$ cat config.mk
export PLATFORM = asap7
export DESIGN_NAME = sda_drv_flat
export DESIGN_NICKNAME = d
export VERILOG_FILES = /design/src/rtl/sda_drv_if.sv /design/src/rtl/sda_drv.sv /design/src/flat_wrapper.sv
export SDC_FILE = /design/constraint.sdc
export NUM_CORES = 1
export LEC_CHECK = 0
export BUFFER_PORTS_ARGS = -buffer_cell BUFx2_ASAP7_75t_R
export CAP_MARGIN = 20
export CORE_AREA = 1.5 1.5 5.6 5.8
export CORNER = TC
export CTS_BUF_LIST = BUFx16f_ASAP7_75t_R
export DETAILED_ROUTE_END_ITERATION = 7
export DIE_AREA = 0 0 7.1 7.3
export PLACE_DENSITY = 0.51
export SLEW_MARGIN = 0
export SYNTH_ARGS = -nofsm -noshare
export SYNTH_HDL_FRONTEND = slang
export SYNTH_SLANG_ARGS = --single-unit
$ cat constraint.sdc
# times in ps, capacitances in fF
create_clock -name clk -period 190 [get_ports clk]
set_input_delay 19 -clock clk [delete_from_list [all_inputs] [get_ports clk]]
set_output_delay 19 -clock clk [all_outputs]
set_load 10 [all_outputs]
$ cat src/rtl/sda_drv_if.sv
// SDA driver bus bundle: SCL sample, transmit bit and mode select in, SDA drive level and busy out.
// master drives the requests; slave is the sda_drv side.
interface sda_drv_if;
  logic       scl_in;
  logic       tx_out;
  logic [1:0] sda_mode;
  logic       sda_out;
  logic       busy;

  modport master (output scl_in, output tx_out, output sda_mode,
                  input  sda_out, input busy);
  modport slave  (input  scl_in, input  tx_out, input  sda_mode,
                  output sda_out, output busy);
endinterface

$ cat src/rtl/sda_drv.sv
// SDA output driver: start/stop/idle levels change at once; transmit data changes wait for SCL low hold time.
// Optional feature: define SDA_SCL_SYNC_EN to pass scl_in through a 2-flop synchroniser.
//
// state | meaning
// IDLE  | sda_out matches target, or a non-transmit change was just applied
// WAIT  | transmit-data change pending until SCL has been low for HOLD_CYCLES
module sda_drv #(
  parameter int HOLD_CYCLES = 4
) (
  input  logic     clk,
  input  logic     rst,
  sda_drv_if.slave bus
);
  localparam int CW = (HOLD_CYCLES < 1) ? 1 : $clog2(HOLD_CYCLES + 1);
  localparam logic [CW-1:0] HOLD_MAX = CW'(HOLD_CYCLES);

  typedef enum logic {IDLE, WAIT} state_t;

  state_t        state, state_nxt;
  logic          sda_q, sda_nxt;
  logic          busy_q;
  logic [CW-1:0] hold_cnt;
  logic          scl_s;
  logic          hold_ok;
  logic          target;
  logic          tx_mode;

`ifdef SDA_SCL_SYNC_EN
  logic scl_m, scl_ss;

  always_ff @(posedge clk) begin
    if (rst) begin
      scl_m  <= 1'b1;
      scl_ss <= 1'b1;
    end else begin
      scl_m  <= bus.scl_in;
      scl_ss <= scl_m;
    end
  end

  assign scl_s = scl_ss;
`else
  assign scl_s = bus.scl_in;
`endif

  always_ff @(posedge clk) begin
    if (rst || scl_s)
      hold_cnt <= '0;
    else if (hold_cnt != HOLD_MAX)
      hold_cnt <= hold_cnt + CW'(1);
  end

  assign hold_ok = !scl_s && (hold_cnt == HOLD_MAX);
  assign tx_mode = (bus.sda_mode == 2'b11);

  always_comb begin
    target = 1'b1;
    case (bus.sda_mode)
      2'b00:   target = 1'b1;
      2'b01:   target = 1'b0;
      2'b10:   target = 1'b1;
      default: target = bus.tx_out;
    endcase
  end

  always_comb begin
    state_nxt = state;
    sda_nxt   = sda_q;
    case (state)
      IDLE: begin
        if (target != sda_q) begin
          if (!tx_mode || hold_ok)
            sda_nxt = target;
          else
            state_nxt = WAIT;
        end
      end
      WAIT: begin
        if (!tx_mode) begin
          sda_nxt   = target;
          state_nxt = IDLE;
        end else if (target == sda_q) begin
          state_nxt = IDLE;
        end else if (hold_ok) begin
          sda_nxt   = target;
          state_nxt = IDLE;
        end
      end
      default: state_nxt = IDLE;
    endcase
  end

  always_ff @(posedge clk) begin
    if (rst) begin
      state  <= IDLE;
      sda_q  <= 1'b1;
      busy_q <= 1'b0;
    end else begin
      state  <= state_nxt;
      sda_q  <= sda_nxt;
      busy_q <= (state_nxt == WAIT);
    end
  end

  assign bus.sda_out = sda_q;
  assign bus.busy    = busy_q;
endmodule

$ cat src/flat_wrapper.sv
// flat-port wrapper written by rule: the top's interface ports become plain ports
module sda_drv_flat 
#(
  parameter int HOLD_CYCLES = 4
)
  (clk, rst, bus_scl_in, bus_tx_out, bus_sda_mode, bus_sda_out, bus_busy);
  sda_drv_if bus_i ();
  input  logic clk;
  input  logic rst;
  input wire logic [$bits(bus_i.scl_in)-1:0] bus_scl_in;
  input wire logic [$bits(bus_i.tx_out)-1:0] bus_tx_out;
  input wire logic [$bits(bus_i.sda_mode)-1:0] bus_sda_mode;
  output wire logic [$bits(bus_i.sda_out)-1:0] bus_sda_out;
  output wire logic [$bits(bus_i.busy)-1:0] bus_busy;
  assign bus_i.scl_in = bus_scl_in;
  assign bus_i.tx_out = bus_tx_out;
  assign bus_i.sda_mode = bus_sda_mode;
  assign bus_sda_out = bus_i.sda_out;
  assign bus_busy = bus_i.busy;
  sda_drv #(.HOLD_CYCLES(HOLD_CYCLES)) u_core (.clk(clk), .rst(rst), .bus(bus_i));
endmodule
# Word level (Yosys, flattened, before mapping)

Cells that the tools add are included.

Input port bits: 6
Register bits after elaboration: 5
Word-level logic and storage cells: 37
Output and inout port bits: 2

Bitwise operators: 1
Equality and inequality tests: 11
$add $sub $neg: 1
Reductions and logical operators: 8
Multiplexer cells: 13

Operator list:

| kind                                                            | count |
|---|---|
| 1-bit two-way mux                                               | 10 |
| 3-bit != test, second input constant                            | 3 |
| 1-bit case mux with 2 select lines                              | 3 |
| 2-bit == test, second input constant                            | 2 |
| 2-bit by 1-bit != test with 1-bit output, second input constant | 2 |
| 4-bit AND reduction                                             | 1 |
| 3-bit by 1-bit adder with 3-bit output, second input constant   | 1 |
| 3-bit == test, second input constant                            | 1 |
| 2-bit by 1-bit == test with 1-bit output, second input constant | 1 |
| 1-bit logical NOT                                               | 2 |
| 2-bit logical NOT                                               | 1 |
| 1-bit logical OR                                                | 2 |
| 2-bit OR reduction                                              | 1 |
| 1-bit == test                                                   | 1 |
| 1-bit logical AND                                               | 1 |
| 1-bit != test                                                   | 1 |
| 1-bit inverter                                                  | 1 |

# Logic depth before layout (Yosys ltp)

Word-level depth: 7
Depth in mapped cells: 4
Depth with buffers taken out: 4

# Worst setup path before layout

No wires, ideal clock.

Kind: reg-to-reg
Start point: register u_core.sda_q (netlist: u_core.bus.sda_out)
End point: register u_core.sda_q (netlist: u_core.bus.sda_out)
Stages on the path, launching flop included: 4
Data required time: 184.3 ps
Setup time: 5.7 ps
Path buffers: 0
Data arrival time: 161.8 ps
Path slack: 22.5 ps
Period minus slack after synthesis: 167.5 ps
Path through: DFFHQNx1 -> INVx1 -> OR3x1 -> AO21x2

Cells in the longest elaborated chain, start to end: 3
Elaborated cells on any way between the ends: 5
Classes of those cells: eq/ne (4); reduce/logical (1)

RTL lines:

| element                                                                                    | line                         | text |
|---|---|---|
| start, declared                                                                            | sda_drv.sv:20                | `logic sda_q, sda_nxt;` |
| start signal, assigned                                                                     | sda_drv.sv:100               | `sda_q <= sda_nxt;` |
| 1-bit == test or 1-bit != test (tied branches)                                             | sda_drv.sv:82, sda_drv.sv:71 |  |
| 3-bit != test (no source line) or 2-bit by 1-bit != test with 1-bit output (tied branches) | n/a                          |  |
| 4-bit AND reduction (no source line) *                                                     | n/a                          |  |

Mark *: on every way between the ends. The rest lies on a longest branch, timed or not.
A chain may end at the register's enable or synchronous reset.

# Worst setup path after layout

Start point: register u_core.sda_q (netlist: u_core.bus.sda_out)
End point: output port bus_sda_out

RTL lines:

| element       | line               | text |
|---|---|---|
| end, declared | flat_wrapper.sv:13 | `output wire logic [$bits(bus_i.sda_out)-1:0] bus_sda_out;` |

No word-level cell between the ends.

==> flow_metrics.tcl <==
set metrics [dict create \
    rsz0062_at_grt "false" \
    critPathMaxStageDelay_ps 54 \
    finalSetupViolCount 0 \
    htree_levels 1 \
    dp.final_hpwl_um 52.1 \
    r2r_end "u_core.bus.sda_out" \
    fin_skew_ps 0.852 \
    yosysUniqueCellTypes 15 \
    status "completed" \
    finalNetCount 48 \
    cts_root_buf "BUFx16f" \
    crit_slowest_cell "DFFHQNx1" \
    drt-pass1-iter-count 2 \
    min_from "rst" \
    min_path_type "in -> reg" \
    worstSetupPathType "reg -> out" \
    dr.first_iter.drc_count 4 \
    ys_seq_area_frac 0.424 \
    cts_setup_buffers 0 \
    worstHoldPathCells 2 \
    p_int_uw 149 \
    holdPathEnd "u_core.bus.sda_out" \
    clkSlewWorstSetupHoldPaths_ps 7 \
    place_congestion 0.457 \
    cap_violations 0 \
    crit_buf_inv 2 \
    cp-end-kind "primary output" \
    grt_pass1_vias 287 \
    ctsResizeCount 0 \
    diodes 0 \
    reg2reg_from "u_core.hold_cnt[2]" \
    layout_commonest_cell "BUFx2" \
    fill_cells 83 \
    ctsHoldBuffers 0 \
    ant_nets 0 \
    viasPerCell 3.70 \
    fin_tns_setup_ps 0 \
    hold_violations 0 \
    rows 15 \
    critical_path.top_delay_family "buffers and inverters" \
    insertion_delay_ps 34 \
    reg2reg_depth 4 \
    reg2reg_setup_slack_ps 35 \
    max_freq_mhz 6020 \
    die_w_um 7.10 \
    grt_pass1_wl_um 102 \
    relSlewSlack 0.842 \
    p_total_uw 179 \
    gr-usage-all-layers 0.0194 \
    comb_power_share 0.072 \
    remaining_drc_errors 0 \
    grt-ovfl-total 0 \
    switching_share 0.167 \
    ys_warn_count 1 \
    crit_arrival_ps 147 \
    drv_slew 0 \
    drive_above_1_share 0.488 \
    pwr-share-clk 0.739 \
    port_buffers 7 \
    cts_tree "built" \
    grt_max_degree 5 \
    cts.sinks 5 \
    postSynthCellCount 27 \
    required_ps 171 \
    mappedNetlistArea_um2 3.44 \
    boundaryPins 8 \
    die_h_um 7.30 \
    core-area_um2 16.4 \
    worst_setup_path_start_kind "flop" \
    switchingPower_uw 29.9 \
    peakVddDrop_mv 7.90 \
    start_util 0.210 \
    fin_crit_sh 0.874 \
    fin_crit_ps 166 \
    crit_chain "INVx1, BUFx2" \
    cts_buffer_depth 2 \
    area_delta_synth_final_pct 77.1 \
    seq_power_share 0.189 \
    wl_um 60 \
    syn_nets 33 \
    path_max_fanout 2 \
    vias 263 \
    die-area_um2 51.8 \
    numCtsBuffers 3 \
    placed_cell_area_um2 5.09 \
    final_cell_area_um2 6.09 \
    wl_per_cell_um 0.845 \
    p_leak_nw 5.53 \
    final_cell_mix "7 x BUFx2, 6 x INVx1, 5 x DFFHQNx1" \
    synth-seq-cells 5 \
    syn_area_per_cell_um2 0.127 \
    tightest_slew_ps 50.7 \
    power_density_nw_per_um2 29300 \
]
## power by group through the flow
stage | Clock, mW | Combinational [mW] | Sequential (mW)
after floorplan | 0 | 0.00790 | 0.0347
after global placement | 0 | 0.0129 | 0.0343
after detailed placement | 0 | 0.0129 | 0.0342
after CTS | 0.133 | 0.0129 | 0.0338
after global routing | 0.135 | 0.0133 | 0.0338
final | 0.132 | 0.0128 | 0.0338
## cell type report
class,instances,area [um^2],area share
Clock buffer,3,0.962,0.158
Sequential cell,5,1.46,0.239
Multi-Input combinational cell,16,1.71,0.280
Inverter,6,0.277,0.0455
Timing Repair Buffer,10,0.773,0.127
Clock inverter,1,0.0437,0.00718
Tap cell,30,0.875,0.144
## cells by family (layout without fill, tap and decap cells)
group	after synthesis	after routing	synth area share
buffers and inverters	6	20	0.0805
XOR/XNOR	2	2	0.0932
AND/OR/NAND/NOR	9	9	0.237
flip-flops	5	5	0.424
AO/OA/AOI/OAI	5	5	0.165
## flip-flops by register name, summed over array words and instances, names as in the netlist
register,count
u_core.bus.busy,1
u_core.hold_cnt,3
u_core.bus.sda_out,1
## routing by layer
layer	routed length [um]	vias up	GRT usage
M1	-	114	-
M2	17	126	0.0196
M3	30	13	0.0340
M4	3	10	0.0114
M5	9	0	0.0348
M6	0	0	0
M7	0	-	0
## how the worst max path moves through the flow
stage / depth (start not counted) / slack, ps / from / to
floorplan: 3 / 23 / u_core.bus.sda_out / u_core.bus.sda_out
global placement: 4 / 33 / u_core.hold_cnt[2] / u_core.bus.sda_out
detailed placement: 4 / 33 / u_core.hold_cnt[2] / u_core.bus.sda_out
CTS: 2 / 24 / u_core.bus.sda_out / bus_sda_out
global route: 2 / 21 / u_core.bus.sda_out / bus_sda_out
finish: 2 / 24 / u_core.bus.sda_out / bus_sda_out
## worst reg2reg max path, delay by kind of cell (launching register included)
| kind | cells | stage delay, ps |
|---|---|---|
| flip-flops | 1 | 55 |
| AO/OA/AOI/OAI | 1 | 19 |
| buffers and inverters | 1 | 11 |
| AND/OR/NAND/NOR | 2 | 57 |
## through the flow
step,util,hold slack [ps],cells,setup slack (ps)
finish,0.372,11.7,71,24.0
global route,0.372,11.5,71,20.6
CTS,0.372,11.1,71,23.9
detailed placement,0.310,47.8,67,32.9
global placement,0.310,47.6,67,33.1
floorplan,-,26.9,27,22.5
## synth_stat cells (all sizes together)
library cell / instances / area share
AND4: 1 / 0.034
AO21: 1 / 0.030
XOR2: 1 / 0.047
OA211: 1 / 0.034
AND2: 1 / 0.025
DFFHQN: 5 / 0.42
XNOR2: 1 / 0.047
NOR2: 2 / 0.051
OAI21: 2 / 0.068
AOI21: 1 / 0.034
INV: 6 / 0.081
AND3: 1 / 0.025
OR3: 3 / 0.076
NAND2: 1 / 0.025
Power figures use the tool's default switching activity.
